$ cat src/rtl/ocpi_wsi_pkg.sv
// ocpi_wsi_pkg
// Purpose : shared WSI (streaming write) definitions for the ADC packetizer.
// Contents: MCmd encodings and the WSI field widths.
package ocpi_wsi_pkg;

  localparam int DATA_W = 32;
  localparam int BLEN_W = 12;
  localparam int INFO_W = 8;
  localparam int BE_W   = 4;

  typedef enum logic [2:0] {
    MCMD_IDLE = 3'd0,
    MCMD_WR   = 3'd1
  } mcmd_e;

endpackage

$ cat src/rtl/ocpi_sync_fifo.sv
// ocpi_sync_fifo
// Purpose : single-clock first-word-fall-through FIFO.
// Ports   : clk, rst_n (synchronous active-low, empties the FIFO)
//           push/din  - write when not full, or when full and popping
//           pop/dout  - dout always shows the head word; pop advances it
//           full, empty, count
module ocpi_sync_fifo #(
  parameter int WIDTH = 32,
  parameter int DEPTH = 16
) (
  input  logic                     clk,
  input  logic                     rst_n,
  input  logic                     push,
  input  logic                     pop,
  input  logic [WIDTH-1:0]         din,
  output logic [WIDTH-1:0]         dout,
  output logic                     full,
  output logic                     empty,
  output logic [$clog2(DEPTH):0]   count
);

  localparam int AW = $clog2(DEPTH);

  logic [WIDTH-1:0] mem [DEPTH];
  logic [AW-1:0]    wr_ptr;
  logic [AW-1:0]    rd_ptr;
  logic             wr_en;
  logic             rd_en;

  assign full  = (count == (AW+1)'(DEPTH));
  assign empty = (count == '0);
  assign dout  = mem[rd_ptr];

  // A full FIFO still accepts a write in the cycle its head is popped.
  assign wr_en = push && (!full || pop);
  assign rd_en = pop && !empty;

  always_ff @(posedge clk) begin
    if (wr_en) mem[wr_ptr] <= din;
  end

  always_ff @(posedge clk) begin
    if (!rst_n) begin
      wr_ptr <= '0;
      rd_ptr <= '0;
      count  <= '0;
    end else begin
      if (wr_en) wr_ptr <= wr_ptr + 1'b1;
      if (rd_en) rd_ptr <= rd_ptr + 1'b1;
      case ({wr_en, rd_en})
        2'b10:   count <= count + 1'b1;
        2'b01:   count <= count - 1'b1;
        default: count <= count;
      endcase
    end
  end

endmodule

$ cat src/rtl/wsi_adc_packetizer.sv
// wsi_adc_packetizer
// Purpose : buffers a raw ADC sample stream and emits it as precise WSI
//           write bursts of MSG_WORDS words; drops (and counts) samples
//           arriving while the FIFO is full.
// Ports   : CLK, RST_N (synchronous active-low)
//           enable, clr_stats, adc_valid, adc_data   - control / capture
//           wsi_m_adc_*                              - registered WSI master
//           overrun_cnt, overrun_flag, busy          - status
//
// state | meaning
// IDLE  | no burst open; starts one when data, enable and a ready slave meet
// BURST | burst open; one data beat per cycle when slave ready and FIFO has data
// PAD   | enable dropped mid-burst; drain FIFO, then zero beats until the last
module wsi_adc_packetizer
  import ocpi_wsi_pkg::*;
#(
  parameter int                FIFO_DEPTH = 16,
  parameter int                MSG_WORDS  = 256,
  parameter logic [INFO_W-1:0] OPCODE     = 8'h00
) (
  input  logic              CLK,
  input  logic              RST_N,
  input  logic              enable,
  input  logic              clr_stats,
  input  logic              adc_valid,
  input  logic [DATA_W-1:0] adc_data,
  output logic [2:0]        wsi_m_adc_MCmd,
  output logic              wsi_m_adc_MReqLast,
  output logic              wsi_m_adc_MBurstPrecise,
  output logic [BLEN_W-1:0] wsi_m_adc_MBurstLength,
  output logic [DATA_W-1:0] wsi_m_adc_MData,
  output logic [BE_W-1:0]   wsi_m_adc_MByteEn,
  output logic [INFO_W-1:0] wsi_m_adc_MReqInfo,
  input  logic              wsi_m_adc_SThreadBusy,
  input  logic              wsi_m_adc_SReset_n,
  output logic              wsi_m_adc_MReset_n,
  output logic [15:0]       overrun_cnt,
  output logic              overrun_flag,
  output logic              busy
);

  typedef enum logic [1:0] {ST_IDLE, ST_BURST, ST_PAD} state_e;

  localparam logic [BLEN_W-1:0] LAST_BEAT = BLEN_W'(MSG_WORDS - 1);
  localparam logic [BLEN_W-1:0] BURST_LEN = BLEN_W'(MSG_WORDS);

  state_e            state, state_nxt;
  logic [BLEN_W-1:0] beat_cnt, beat_nxt;
  logic              fifo_push, fifo_pop, fifo_full, fifo_empty, fifo_rst_n;
  logic [DATA_W-1:0] fifo_dout;
  logic              launch, pad_beat, capture, overrun;

  // A peer reset flushes the FIFO on the same edge it idles the FSM.
  assign fifo_rst_n = RST_N & wsi_m_adc_SReset_n;
  assign capture    = adc_valid && enable && wsi_m_adc_SReset_n;
  assign fifo_push  = capture && (!fifo_full || fifo_pop);
  assign overrun    = capture && fifo_full && !fifo_pop;
  assign busy       = (state != ST_IDLE);

  ocpi_sync_fifo #(
    .WIDTH (DATA_W),
    .DEPTH (FIFO_DEPTH)
  ) u_fifo (
    .clk   (CLK),
    .rst_n (fifo_rst_n),
    .push  (fifo_push),
    .pop   (fifo_pop),
    .din   (adc_data),
    .dout  (fifo_dout),
    .full  (fifo_full),
    .empty (fifo_empty),
    .count ()
  );

  always_ff @(posedge CLK) begin
    if (!RST_N) begin
      state    <= ST_IDLE;
      beat_cnt <= '0;
    end else begin
      state    <= state_nxt;
      beat_cnt <= beat_nxt;
    end
  end

  always_comb begin
    state_nxt = state;
    beat_nxt  = beat_cnt;
    fifo_pop  = 1'b0;
    launch    = 1'b0;
    pad_beat  = 1'b0;
    if (!wsi_m_adc_SReset_n) begin
      state_nxt = ST_IDLE;
      beat_nxt  = '0;
    end else begin
      case (state)
        ST_IDLE: begin
          if (enable && !fifo_empty && !wsi_m_adc_SThreadBusy) begin
            fifo_pop = 1'b1;
            launch   = 1'b1;
          end
        end
        ST_BURST: begin
          if (!wsi_m_adc_SThreadBusy && !fifo_empty) begin
            fifo_pop = 1'b1;
            launch   = 1'b1;
          end
          if (!enable) state_nxt = ST_PAD;
        end
        ST_PAD: begin
          // Leftover samples go out first; zero beats only once drained.
          if (!wsi_m_adc_SThreadBusy) begin
            launch   = 1'b1;
            fifo_pop = !fifo_empty;
            pad_beat = fifo_empty;
          end
        end
        default: state_nxt = ST_IDLE;
      endcase
      if (launch) begin
        if (beat_cnt == LAST_BEAT) begin
          beat_nxt  = '0;
          state_nxt = ST_IDLE;
        end else begin
          beat_nxt = beat_cnt + 1'b1;
          if (state == ST_IDLE) state_nxt = ST_BURST;
        end
      end
    end
  end

  always_ff @(posedge CLK) begin
    if (!RST_N) begin
      wsi_m_adc_MReset_n      <= 1'b0;
      wsi_m_adc_MCmd          <= MCMD_IDLE;
      wsi_m_adc_MReqLast      <= 1'b0;
      wsi_m_adc_MBurstPrecise <= 1'b0;
      wsi_m_adc_MBurstLength  <= '0;
      wsi_m_adc_MData         <= '0;
      wsi_m_adc_MByteEn       <= '0;
      wsi_m_adc_MReqInfo      <= '0;
    end else begin
      wsi_m_adc_MReset_n      <= 1'b1;
      wsi_m_adc_MCmd          <= launch ? MCMD_WR : MCMD_IDLE;
      wsi_m_adc_MReqLast      <= launch && (beat_cnt == LAST_BEAT);
      wsi_m_adc_MBurstPrecise <= launch;
      wsi_m_adc_MBurstLength  <= launch ? BURST_LEN : '0;
      wsi_m_adc_MData         <= (launch && !pad_beat) ? fifo_dout : '0;
      wsi_m_adc_MByteEn       <= (launch && !pad_beat) ? 4'hF : 4'h0;
      wsi_m_adc_MReqInfo      <= launch ? OPCODE : '0;
    end
  end

  // Clear takes priority over a simultaneous drop.
  always_ff @(posedge CLK) begin
    if (!RST_N || clr_stats) begin
      overrun_cnt  <= '0;
      overrun_flag <= 1'b0;
    end else if (overrun) begin
      overrun_flag <= 1'b1;
      if (overrun_cnt != 16'hFFFF) overrun_cnt <= overrun_cnt + 1'b1;
    end
  end

endmodule

$ cat config.mk
export PLATFORM = asap7
export DESIGN_NAME = wsi_adc_packetizer
export DESIGN_NICKNAME = d
export VERILOG_FILES = /design/src/rtl/ocpi_wsi_pkg.sv /design/src/rtl/ocpi_sync_fifo.sv /design/src/rtl/wsi_adc_packetizer.sv
export SDC_FILE = /design/constraint.sdc
export NUM_CORES = 1
export LEC_CHECK = 0
export BUFFER_PORTS_ARGS = -buffer_cell BUFx2_ASAP7_75t_R
export CAP_MARGIN = 20
export CORE_UTILIZATION = 45
export CORNER = TC
export CTS_BUF_LIST = BUFx4_ASAP7_75t_R BUFx8_ASAP7_75t_R
export DETAILED_ROUTE_END_ITERATION = 10
export HOLD_SLACK_MARGIN = 8.0
export PLACE_DENSITY = 0.65
export SLEW_MARGIN = 20
export SYNTH_ARGS = -nofsm -noshare
export SYNTH_HDL_FRONTEND = slang
export SYNTH_SLANG_ARGS = --single-unit
$ cat constraint.sdc
# times in ps, capacitances in fF
create_clock -name CLK -period 1120 [get_ports CLK]
set_clock_uncertainty 5 [all_clocks]
set_input_delay 56 -clock CLK [delete_from_list [all_inputs] [get_ports CLK]]
set_output_delay 56 -clock CLK [all_outputs]
set_load 1 [all_outputs]
Word level (Yosys, flattened, before mapping)
Memory sizes are Yosys's and may differ from the RTL's. A register that Yosys moved wholly into a read port is not among the register bits.
Index checks and enable logic that the tools add are counted.
- shifts and indexed selects: 0
- bitwise logic cells: 1
- reductions and logical operators: 29
- muxes and demuxes: 25
- add/subtract/negate cells: 6
- $lt $le $gt $ge: 0
- multipliers: 0
- divide/modulo/power cells: 0
- eq/ne operators: 7
- operators with widths (kind ; count):
    $add 16x1->16 const B ; 1
    $ne 16x16->1 const B ; 1
    $mux 1 ; 14
    $add 12x1->12 const B ; 1
    $eq 12x8->1 const B ; 1
    $logic_and 1x1->1 ; 12
    $mux 12 ; 1
    $pmux 5 s2 ; 1
    $mux 9 ; 1
    $add 4x1->4 const B ; 2
    $mux 2 ; 4
    $logic_not 1->1 ; 7
    $pmux 1 s3 ; 2
    $reduce_and 2->1 ; 3
    $add 5x1->5 const B ; 1
    $eq 5x5->1 const B ; 1
    $logic_not 5->1 ; 1
    $sub 5x1->5 const B ; 1
    $eq 2x1->1 const B ; 2
    $eq 2x2->1 const B ; 2
    $mux 4 ; 1
    $pmux 2 s2 ; 1
    $reduce_bool 2->1 ; 2
    $logic_not 2->1 ; 1
    other kinds (3) ; 4
- RAM bits: 512
- latch bits: 0
- memories: 1
- bits in registers: 66
- output and inout bits: 80
- bits in read-only memories: 0
- memories (memory ; words ; width ; rd ports ; clocked after memory_dff ; wr ports ; RTL line ; RTL):
    u_fifo.mem ; 16 ; 32 ; 1 ; 1 ; 1 ; ocpi_sync_fifo.sv:24 ; logic [WIDTH-1:0] mem [DEPTH];

Longest topological paths before layout
Gate-level depths: netlist (run 1).
- word-level depth: 12
- depth in mapped cells: 12
- mapped depth without buffers: 10

Cells and area by module
Synthesis (run 1) repeated with hierarchy kept, for this count alone.
- cells, all modules: 3195
- area total of the unflattened synthesis: 400.848 µm²
- by module, submodules not included (module ; sequential area each (µm²) ; area each (µm²) ; times used ; cells each):
    ocpi_sync_fifo ; 154.256 ; 358.916 ; 1 ; 2865
    wsi_adc_packetizer ; 19.537 ; 41.932 ; 1 ; 330

Worst setup path after synthesis (run 1)
Ideal clock, no wire load.
- kind: reg-to-reg
- start: register state[0]
- end: register u_fifo.count[3]
- required time: 1094.1 ps
- setup time: 20.9 ps
- arrival time: 408.6 ps
- path slack: 685.5 ps
- path buffers: 2
- cell stages (with the launch flop): 13
- cells stage by stage: DFFHQNx1 -> AND2x2 -> AOI211x1 -> BUFx3 -> AND3x1 -> BUFx2 -> FAx1 -> INVx1 -> FAx1 -> NOR2x1 -> OA211x2 -> OR3x1 -> AOI21x1
- word-level cells in the longest chain between the ends: 8
- RTL lines (what ; RTL line ; RTL):
    start, declared ; wsi_adc_packetizer.sv:47 ; state_e state, state_nxt;
    start signal, assigned ; wsi_adc_packetizer.sv:80 ; state <= state_nxt;
    $eq 2x2->1 (tied with other cells) ; wsi_adc_packetizer.sv:95 ; case (state)
    $pmux 1 s3 * ; wsi_adc_packetizer.sv:95 ;
    $mux 1 * ; wsi_adc_packetizer.sv:91 ; if (!wsi_m_adc_SReset_n) begin
    $logic_or 1x1->1 ; ocpi_sync_fifo.sv:35, wsi_adc_packetizer.sv:56 ;
    $logic_and 1x1->1 ; wsi_adc_packetizer.sv:56 ; assign fifo_push = capture && (!fifo_full || fifo_pop);
    $logic_and 1x1->1 ; ocpi_sync_fifo.sv:35 ; assign wr_en = push && (!full || pop);
    $eq 2x1->1 or $eq 2x2->1 (tied branches) ; ocpi_sync_fifo.sv:50 ; case ({wr_en, rd_en})
    $pmux 5 s2 or $reduce_bool 2->1 (tied branches) ; n/a ;
    end signal, assigned ; ocpi_sync_fifo.sv:51 ; 2'b10: count <= count + 1'b1;
    end signal, assigned ; ocpi_sync_fifo.sv:52 ; 2'b01: count <= count - 1'b1;
    end signal, assigned ; ocpi_sync_fifo.sv:53 ; default: count <= count;
    end, declared ; ocpi_sync_fifo.sv:19 ; output logic [$clog2(DEPTH):0] count
Every way passes the cells marked *; elsewhere a longest branch is shown, timed or not.
A chain may end at the register's enable or synchronous reset.

==> metrics.md, run 1 <==
| Metric | Value |
|---|---|
| Outcome | `finished, final reports clean` |
| Syn Area/Cell | `0.124 um^2` |
| Maximum buffer depth of the clock tree | `3` |
| Maximum frequency from static timing analysis | `1940 MHz` |
| Clock insertion delay at the later pin of the skew report | `89 ps` |
| Worst-path maximum fanout | `84` |
| Type of the worst setup path | `reg2reg` |
| Resize count post-CTS | `0` |
| Total of warnings raised by yosys | `1` |
| Number of flip-flops and latches in the synthesized netlist | `592` |
| Fraction of power spent switching nets | `0.209` |
| Combinational fraction of design power | `0.058` |
| M3 global-route usage | `0.214` |
| Psw | `0.000262 W` |
| Detail Placement HPWL | `4660 um` |
| Clock buffer count from CTS | `72` |
| Internal cell power | `0.000995 W` |
| Max H-tree Level | `3` |
| Port Buf Inserts | `97` |
| Total non-filler cell area in the finished layout | `415 um^2` |
| Maximum Capacitance Violations | `0` |
| Highest-count cells in the layout ignoring fill and taps | `DFFHQNx1, AO21x1, NOR2x1, INVx1, NAND2x1` |
| First-pass iteration count of the detailed router | `6` |
| Global routing usage on M4 | `0.0188` |
| Startpoint Class | `flip-flop` |
| Total power consumption of the routed design | `0.00126 W` |
| Residual DRC count | `0` |
| Sequential area share after synthesis | `0.436` |
| Fraction of final layout cells with drive strength greater than 1 | `0.212` |
| I/O pin cnt | `119` |
| Fin util | `0.476` |
| Clock slew at the register clock pins of the worst setup and hold paths | `15 ps` |
| Leakage power total | `407 nW` |
| Largest net degree at the start of global routing | `167` |
| CTS tree | `built` |
| Num Clock Sinks | `592` |
| Netlist cell types | `35` |
| Tcrit/Tclk final | `0.460` |
| Via-to-Cell Ratio | `7.75` |
| GRT Total Usage | `0.102` |
| Post-Syn Instances | `3203` |
| Number of endpoints failing setup at the final stage | `0` |
| Worst max-slew margin expressed relative to the limit | `0.0204` |
| Worst endpoint data arrival time | `586 ps` |
| Setup total negative slack | `0 ps` |
| Final layout net count | `3207` |
| Routed wire length | `8720 um` |
| Vias in the first global route | `24205` |
| Buffer type at the clock tree root | `BUFx8` |
| Residual overflow from global routing | `0` |
| Power density over the cells | `3030 mW/mm^2` |
| Wire length of the first global-routing pass | `13100 um` |
| Maximum ir drop on the vdd rail | `0.00108 V` |
| Chip width | `31.7 um` |
| Final hold slack | `16.0 ps` |
| Sequential cell fraction of total power | `0.524` |
| RSZ-0062 raised after global routing | `false` |
| Min Clock Period, post-route | `516 ps` |
| Initial core utilization | `0.454` |
| Via total after detailed routing | `27012` |
| Die Y-Extent | `31.7 um` |
| Grt peak-use layer | `M2` |
| DR WL/cell | `2.50 um` |
| # rows | `109` |
| DRC violation total after the first TritonRoute iteration | `698` |
| Worst Hold Class | `in2reg` |
| Synthesis-to-finish area growth | `4.76%` |
| Number of pins with negative max-slew slack in the final report | `0` |
| Die Outline Area | `0.00100 mm^2` |
| Post-CTS Repair Setup Buffers | `0` |
| CTS hold repair buffers | `39` |
| Sort of element at the end of the critical path | `flip-flop` |
| Count of endpoints failing hold in the final timing report | `0` |
| Placer's final routability congestion estimate | `0.534` |
| M2 routing resource usage after global routing | `0.241` |
| Core Region | `871 um^2` |
| Cell area after placement | `391 um^2` |
| Clock network power share | `0.418` |
| Worst Path Required | `1191 ps` |
| Diodes inserted | `0` |
| Slew at the pin closest to its max-slew limit | `313 ps` |
| Final ANT Viol Nets | `0` |
| Most common library cell in the layout ignoring fill and taps | `DFFHQNx1` |
| Mapped Area | `396 um^2` |
[routing by layer]
metal	up-vias	wire [um]
M4	185	725
M7	-	0
M2	14898	3450
M6	0	0
M1	10491	-
M5	2	240
M3	1436	4300
[cell usage after synthesis (all sizes together)]
| cell type | number | area share |
|---|---|---|
| DFFHQN | 592 | 0.44 |
| AO21 | 486 | 0.11 |
| NOR2 | 426 | 0.094 |
| INV | 336 | 0.037 |
| BUF | 301 | 0.058 |
| NAND2 | 297 | 0.066 |
| OA211 | 286 | 0.084 |
| AND3 | 160 | 0.035 |
| OR3 | 148 | 0.033 |
| OA21 | 67 | 0.017 |
| OAI21 | 21 | 0.0062 |
| OR4 | 15 | 0.0039 |
| AND4 | 13 | 0.0034 |
| OR5 | 13 | 0.0038 |
| AND2 | 12 | 0.0027 |
| OR2 | 6 | 0.0014 |
| AOI21 | 4 | 0.0012 |
| NOR3 | 3 | 0.0012 |
| XNOR2 | 3 | 0.0012 |
| XOR2 | 3 | 0.0012 |
| AND5 | 2 | 0.00059 |
| AO211 | 2 | 0.0012 |
| FA | 2 | 0.0010 |
| AO32 | 1 | 0.00029 |
| AOI211 | 1 | 0.00044 |
| NAND3 | 1 | 0.00041 |
| OA31 | 1 | 0.00055 |
| TIELO | 1 | 0.00011 |
[stage by stage]
stage	setup WS (ps)	cells
6_report	604	3486
5_1_grt	580	3486
2_1_floorplan	685	3223
3_3_place_gp	616	3321
4_1_cts	612	3481
3_5_place_dp	619	3321
[registers in the layout, summed over array words and instances (netlist names)]
register	cells
beat_cnt	12
overrun_cnt	16
overrun_flag	1
state	2
u_fifo.count	5
u_fifo.mem	512
u_fifo.rd_ptr	4
u_fifo.wr_ptr	4
wsi_m_adc_MBurstPrecise	1
wsi_m_adc_MByteEn	1
wsi_m_adc_MData	32
wsi_m_adc_MReqLast	1
wsi_m_adc_MReset_n	1
[final cells by class]
class	instances	area [um^2]
Clock inverter	10	0.583
Fill cell	4265	456
Tie cell	21	0.919
Sequential cell	592	173
Inverter	336	14.7
Multi-Input combinational cell	1973	185
Clock buffer	111	18.0
Tap cell	273	7.96
Timing Repair Buffer	170	14.5
[cells by family (layout without fill, tap and decap cells)]
logic type	Yosys count	in the layout	synth area share
compound gates	869	869	0.219
xor+xnor	6	6	0.00243
fa+ha+maj	2	2	0.00103
buf+inv	637	627	0.0956
flops	592	592	0.436
other cells	1	21	0.000111
simple gates	1096	1096	0.246
[power groups by stage]
stage | Clock (W) | Sequential, W | Combinational (W)
final | 0.000526 | 0.000659 | 0.0000725
after detailed placement | 0 | 0.000678 | 0.0000693
after global routing | 0.000551 | 0.000659 | 0.0000764
after global placement | 0 | 0.000678 | 0.0000687
after floorplan | 0 | 0.000677 | 0.0000625
after CTS | 0.000530 | 0.000659 | 0.0000723
[worst max-delay path, cell delays in order, from the launching register on]
cell	delay (ps)
DFFHQNx3	134
BUFx10	69
BUFx24	52
BUFx3	71
NAND2x1	29
OA211x2	30
OR3x1	17
AND3x1	26
OA21x2	22
[worst paths after layout]
check,endpoint,slack [ps],start,cells after the start
setup reg to reg,wsi_m_adc_MData[1],604,u_fifo.rd_ptr[0],8
hold / removal,state[0],16,wsi_m_adc_SThreadBusy,4
setup / recovery,wsi_m_adc_MData[1],604,u_fifo.rd_ptr[0],8
hold reg to reg,overrun_cnt[15],58,overrun_cnt[15],1
Power figures use the tool's default switching activity.
==> run 2, diff against run 1 <==
--- a/config.mk
+++ b/config.mk
@@ -5,6 +5,7 @@
 export SDC_FILE = /design/constraint.sdc
 export NUM_CORES = 1
 export LEC_CHECK = 0
+export ABC_AREA = 1
 export BUFFER_PORTS_ARGS = -buffer_cell BUFx2_ASAP7_75t_R
 export CAP_MARGIN = 20
 export CORE_UTILIZATION = 45
==> constraint.sdc (replaced) <==
# times in ps, capacitances in fF
create_clock -name CLK -period 480 [get_ports CLK]
set_clock_uncertainty 5 [all_clocks]
set_input_delay 24 -clock CLK [delete_from_list [all_inputs] [get_ports CLK]]
set_output_delay 24 -clock CLK [all_outputs]
set_load 1 [all_outputs]
==> metrics.md, run 2 <==
| Metric | Value |
|---|---|
| Worst-path maximum fanout | `36 (-57%)` |
| # rows | `124 (+14%)` |
| Initial core utilization | `0.453 (-0.000986)` |
| Largest registers | `u_fifo.mem x512, wsi_m_adc_MData x32, overrun_cnt x16` |
| Max FFs per register | `512 (unchanged)` |
| Cell types with the highest counts after synthesis | `AO21x1, DFFHQNx1, NAND2x1` |
| Share of the synthesized area in the top cell type | `0.338 (-0.0982)` |
| DR WL/cell | `2.61 um (+4.3%)` |
| Finished Layout Cells | `4433 (+27%)` |
| Number of pins with negative max-slew slack in the final report | `0 (unchanged)` |
| Number of endpoints failing setup at the final stage | `0 (unchanged)` |
| Worst path cell trace | `INVx1 -> OAI21x1 -> AOI21x1 -> AOI21x1 -> NOR2x2 -> AND2x2 -> NAND2x2 -> BUFx6f -> OAI21x1 -> NAND2x2` |
| Total non-filler cell area in the finished layout | `525 um^2 (+27%)` |
| Via-to-Cell Ratio | `7.75 (about the same)` |
| Diodes inserted | `0 (unchanged)` |
| Reg-to-reg slack, setup | `54 ps (-550 ps)` |
| Type of the worst setup path | `reg2reg` |
| GRT Total Usage | `0.108 (+0.00552)` |
| Die Outline Area | `0.00127 mm^2 (+27%)` |
| Largest net degree at the start of global routing | `162 (-3.0%)` |
| Final ANT Viol Nets | `0 (unchanged)` |
| CTS tree | `built` |
| Core Region | `0.00113 mm^2 (+29%)` |
| Maximum ir drop on the vdd rail | `0.00208 V (+92%)` |
| Port Buf Inserts | `97 (unchanged)` |
| Mapped Area | `511 um^2 (+29%)` |
| I/O pin cnt | `119 (unchanged)` |
| Synthesis-to-finish area growth | `2.85%` |
| Vias in the first global route | `30906 (+28%)` |
| Async S/R FF share, synth | `0 (unchanged)` |
| Num Clock Sinks | `592 (unchanged)` |
| Netlist cell types | `32 (-8.6%)` |
| Worst max-slew margin expressed relative to the limit | `0.175 (+0.154)` |
| RSZ-0062 raised after global routing | `false` |
| First-pass iteration count of the detailed router | `4 (-2)` |
| Maximum Capacitance Violations | `0 (unchanged)` |
| Leakage power total | `484 nW (+19%)` |
| Library cell occupying the most area in the post-synthesis netlist | `DFFHQNx1` |
| Post-Syn Instances | `4076 (+27%)` |
| Most flop-heavy register | `u_fifo.mem` |
| Startpoint Class | `flip-flop` |
| Largest cells by area after synthesis | `DFFHQNx1, AO21x1, NAND3x1` |
| Placer's final routability congestion estimate | `0.542 (+1.5%)` |
| Buffer type at the clock tree root | `BUFx8` |
| Max stage delay cell, worst path | `DFFHQNx1` |
| Die Y-Extent | `35.7 um (+13%)` |
| Number of flip-flops and latches in the synthesized netlist | `592 (unchanged)` |
| Wire length of the first global-routing pass | `17500 um (+34%)` |
| Min Clock Period, post-route | `426 ps (-90.1 ps)` |
| Chip width | `35.7 um (+13%)` |
| Detail Placement HPWL | `6220 um (+34%)` |
| Most common cell in the synthesized netlist | `AO21x1` |
| Placed Cells | `4154 (+25%)` |
| Clock slew at the register clock pins of the worst setup and hold paths | `15 ps (about the same)` |
| Tcrit/Tclk final | `0.887 (+0.426)` |
| Count of endpoints failing hold in the final timing report | `0 (unchanged)` |
| DRC violation total after the first TritonRoute iteration | `581 (-17%)` |
| Setup total negative slack | `0 ps (unchanged)` |
| Sequential area share after synthesis | `0.338 (-0.0982)` |
| Filler cell count in the final layout | `5700 (+34%)` |
| Total of warnings raised by yosys | `1 (unchanged)` |
| Clock insertion delay at the later pin of the skew report | `93 ps (+4 ps)` |
| Routed wire length | `11600 um (+33%)` |
| Slew at the pin closest to its max-slew limit | `264 ps (-49.4 ps)` |
| Crit path largest cell delay | `69 ps (-65 ps)` |
| Cell area after placement | `494 um^2 (+26%)` |
| Final layout net count | `4105 (+28%)` |
| Power density over the cells | `5890 mW/mm^2 (+94%)` |
| Worst Path Required | `552 ps (-639 ps)` |
| Most frequently used flop master after synthesis | `DFFHQNx1` |
| Post-CTS Repair Setup Buffers | `0 (unchanged)` |
| Outcome | `finished, final reports clean` |
| Maximum buffer depth of the clock tree | `3 (unchanged)` |
| Fraction of final layout cells with drive strength greater than 1 | `0.143 (-0.0686)` |
| Max H-tree Level | `3 (unchanged)` |
| Worst Hold Class | `in2reg` |
| Residual DRC count | `0 (unchanged)` |
| Residual overflow from global routing | `0 (unchanged)` |
| Via total after detailed routing | `34334 (+27%)` |
| Clock buffer count from CTS | `74 (+2.8%)` |
| Maximum frequency from static timing analysis | `2350 MHz (+21%)` |
| Most common library cell in the layout ignoring fill and taps | `AO21x1` |
| Syn Area/Cell | `0.125 um^2 (+1.4%)` |
| Sort of element at the end of the critical path | `flip-flop` |
| Highest-count cells in the layout ignoring fill and taps | `AO21x1, DFFHQNx1, NAND2x1, INVx1, OAI21x1` |
| Worst endpoint data arrival time | `497 ps (-89 ps)` |
## run 2: changes by cell type in the layout (fill, tap and decap cells not counted), sizes merged, moves of 47 or more
cell,previous run,this run
OA211,286,1
OAI21,21,395
NAND2,297,659
AO21,486,794
INV,346,523
AND3,160,17
AOI21,4,51
NAND3,1,391
BUF,281,446
NOR2,426,46
OA21,67,17
## run 2: area by class of cell
cell class / count / area, um^2 / area share
clock buffers: 128 / 20.2 / 0.0385
clock inverters: 6 / 0.379 / 0.000722
inverters: 517 / 23.0 / 0.0438
multi-input cells: 2540 / 271 / 0.515
flip-flops and latches: 592 / 173 / 0.329
well taps: 311 / 9.07 / 0.0173
tie cells: 21 / 0.919 / 0.00175
repair buffers: 318 / 28.3 / 0.0539
## run 2: repair_timing
action,4_1_cts,5_1_grt
setup endpoints to repair,0,0
hold endpoints to repair,505,0
gates resized for setup,0,0
hold buffers,145,0
## run 2: cell families after synthesis
group                      Yosys count  share of synthesized area
adders and majority gates            2                   0.000799
buffers and inverters              943                      0.132
DFF                                592                      0.338
AOI/OAI and AO/OA                 1262                      0.243
and+or+nand+nor                   1271                      0.285
other                                1                  0.0000857
xor gates and xnor gates             5                    0.00157
## run 2: worst paths after layout
| kind | start | to | depth (start not counted) |
|---|---|---|---|
| hold reg to reg | overrun_cnt[3] | overrun_cnt[3] | 1 |
| setup / recovery | state[0] | u_fifo.mem[4][29] | 10 |
| setup reg to reg | state[0] | u_fifo.mem[4][29] | 10 |
| hold / removal | adc_data[27] | u_fifo.mem[6][27] | 6 |
## run 2: worst max-delay path, delay by kind of cell (launching register included)
family,cells,cell delay [ps]
compound gates,4,91
flops,1,69
buf+inv,2,72
simple gates,4,145
## run 2: metrics by stage
step	setup WS, ps	total power [W]	util	hold slack, ps
3_5_place_dp	62.6	0.00177	0.439	27.3
3_3_place_gp	66.4	0.00177	0.439	27.3
4_1_cts	61.6	0.00310	0.466	8.71
6_report	54.5	0.00309	0.466	17.4
2_1_floorplan	86.9	0.00177	-	8.39
5_1_grt	37.7	0.00316	0.466	12.0
## run 2: report_power, final
| group | internal [W] | switching (W) |
|---|---|---|
| Clock | 0.000799 | 0.000546 |
| Combinational | 0.0000932 | 0.000133 |
| Sequential | 0.00151 | 0.0000146 |
| Total | 0.00240 | 0.000694 |
## run 2: metal layers
layer / track usage / vias up / routed length (um)
M1: - / 13112 / -
M2: 0.266 / 19136 / 4590
M3: 0.220 / 1911 / 5650
M4: 0.0203 / 173 / 1150
M5: 0.0158 / 2 / 171
M6: 0 / 0 / 1
M7: 0 / - / 0
==> run 3, diff against run 2 <==
--- a/config.mk
+++ b/config.mk
@@ -10,7 +10,6 @@
 export CAP_MARGIN = 20
 export CORE_UTILIZATION = 45
 export CORNER = TC
-export CTS_BUF_LIST = BUFx4_ASAP7_75t_R BUFx8_ASAP7_75t_R
 export DETAILED_ROUTE_END_ITERATION = 10
 export HOLD_SLACK_MARGIN = 8.0
 export PLACE_DENSITY = 0.65
==> metrics.md, run 3 (same netlist as run 2, synthesis figures left out) <==
| Metric | Value |
|---|---|
| Clock insertion delay at the later pin of the skew report | `97 ps (+4 ps)` |
| Most common library cell in the layout ignoring fill and taps | `AO21x1` |
| Maximum buffer depth of the clock tree | `3 (unchanged)` |
| Startpoint Class | `flip-flop` |
| Routed wire length | `11500 um (-0.91%)` |
| Power density over the cells | `5570 mW/mm^2 (-5.5%)` |
| Fraction of final layout cells with drive strength greater than 1 | `0.129 (-0.0144)` |
| Worst Path Required | `550 ps (-2 ps)` |
| Max FFs per register | `512 (unchanged)` |
| Startpoint of the lowest-slack hold path | `adc_valid` |
| Number of pins with negative max-slew slack in the final report | `0 (unchanged)` |
| Worst-path maximum fanout | `36 (unchanged)` |
| Via-to-Cell Ratio | `7.80 (+0.65%)` |
| Placer's final routability congestion estimate | `0.542 (unchanged)` |
| Crit. Startpoint | `state[0]` |
| First-pass iteration count of the detailed router | `6 (+2)` |
| Largest registers | `u_fifo.mem x512, wsi_m_adc_MData x32, overrun_cnt x16` |
| Maximum Capacitance Violations | `0 (unchanged)` |
| Die Outline Area | `0.00127 mm^2 (unchanged)` |
| DR WL/cell | `2.62 um (+0.64%)` |
| Core Region | `0.00113 mm^2 (unchanged)` |
| Final ANT Viol Nets | `0 (unchanged)` |
| Tcrit/Tclk final | `0.894 (+0.00762)` |
| CTS tree | `built` |
| Max H-tree Level | `2 (-1)` |
| Wire length of the first global-routing pass | `17400 um (-0.70%)` |
| Vias in the first global route | `30497 (-1.3%)` |
| Synthesis-to-finish area growth | `1.75%` |
| Clock slew at the register clock pins of the worst setup and hold paths | `16 ps (+2 ps)` |
| Die Y-Extent | `35.7 um (unchanged)` |
| Highest-count cells in the layout ignoring fill and taps | `AO21x1, DFFHQNx1, NAND2x1, INVx1, OAI21x1` |
| Maximum ir drop on the vdd rail | `0.00272 V (+31%)` |
| Via total after detailed routing | `34026 (-0.90%)` |
| Sort of element at the end of the critical path | `flip-flop` |
| Initial core utilization | `0.453 (unchanged)` |
| Detail Placement HPWL | `6220 um (unchanged)` |
| RSZ-0062 raised after global routing | `false` |
| Port Buf Inserts | `97 (unchanged)` |
| Residual DRC count | `0 (unchanged)` |
| Worst slack at placement | `62.6 ps (unchanged)` |
| Type of the worst setup path | `reg2reg` |
| Most flop-heavy register | `u_fifo.mem` |
| Maximum frequency from static timing analysis | `2330 MHz (-0.85%)` |
| Buffer type at the clock tree root | `BUFx8` |
| Outcome | `finished, final reports clean` |
| Residual overflow from global routing | `0 (unchanged)` |
| Worst Hold Class | `in2reg` |
| Worst max-slew margin expressed relative to the limit | `0.201 (+0.0259)` |
| Count of endpoints failing hold in the final timing report | `0 (unchanged)` |
| Worst endpoint data arrival time | `500 ps (+2 ps)` |
| Diodes inserted | `0 (unchanged)` |
| # rows | `124 (unchanged)` |
| Resize count post-CTS | `0 (unchanged)` |
| Total power consumption of the routed design | `0.00289 W (-6.5%)` |
| Setup total negative slack | `0 ps (unchanged)` |
| Largest net degree at the start of global routing | `162 (unchanged)` |
| Worst path setup slack after routing | `50.8 ps (-3.66 ps)` |
| Clock buffer count from CTS | `35 (-53%)` |
| GRT Total Usage | `0.107 (-0.00110)` |
| Leakage power total | `479 nW (-1.0%)` |
| I/O pin cnt | `119 (unchanged)` |
| Number of endpoints failing setup at the final stage | `0 (unchanged)` |
| DRC violation total after the first TritonRoute iteration | `570 (-1.9%)` |
| Fin util | `0.461 (-0.00498)` |
| Worst R2R Start | `state[0]` |
| Num Clock Sinks | `592 (unchanged)` |
| Slew at the pin closest to its max-slew limit | `256 ps (-8.30 ps)` |
| Chip width | `35.7 um (unchanged)` |
| Min Clock Period, post-route | `429 ps (+3.66 ps)` |
| Final layout net count | `4070 (-0.85%)` |
run 3: worst paths after layout:
check,end,slack [ps],cells after the start
worst min register to register,overrun_cnt[3],48,1
worst max-delay path,u_fifo.mem[4][29],51,10
worst min-delay path,u_fifo.count[4],16,7
worst max register to register,u_fifo.mem[4][29],51,10
run 3: final cells by class:
type	count	area, um^2
Clock buffer	54	13.8
Clock inverter	8	0.889
Fill cell	5691	607
Inverter	517	23.0
Multi-Input combinational cell	2540	271
Sequential cell	592	173
Tap cell	311	9.07
Tie cell	21	0.919
Timing Repair Buffer	322	28.6
run 3: what timing repair did:
action | CTS | global route
setup buffers | 0 | 0
hold endpoints to repair | 524 | 0
hold buffers | 149 | 0
run 3: routing by layer:
metal	track usage	wire length, um
M2	0.265	4560
M3	0.221	5620
M4	0.0193	1140
M5	0.0103	137
M6	0	0
M7	0	0
run 3: power by group:
part	leakage [nW]	internal, W	switching, W	total [W]
Clock	22.1	0.000605	0.000542	0.00115
Combinational	327	0.0000936	0.000133	0.000227
Sequential	129	0.00150	0.0000146	0.00152
Total	479	0.00220	0.000690	0.00289
run 3: metrics by stage:
stage	std cells	hold WS (ps)	instance area, um^2
6_report	4365	16.5	520
3_5_place_dp	4154	27.3	494
2_1_floorplan	4096	8.39	512
4_1_cts	4365	8.66	520
5_1_grt	4365	10.6	520
3_3_place_gp	4154	27.3	494
run 3: worst max-delay path, cell delays in order (launching register included):
cell and delay [ps]:
DFFHQNx1 70, INVx1 21, OAI21x1 19, AOI21x1 17, AOI21x1 29, NOR2x2 44
AND2x2 47, NAND2x2 37, BUFx6f 50, OAI21x1 26, NAND2x2 18
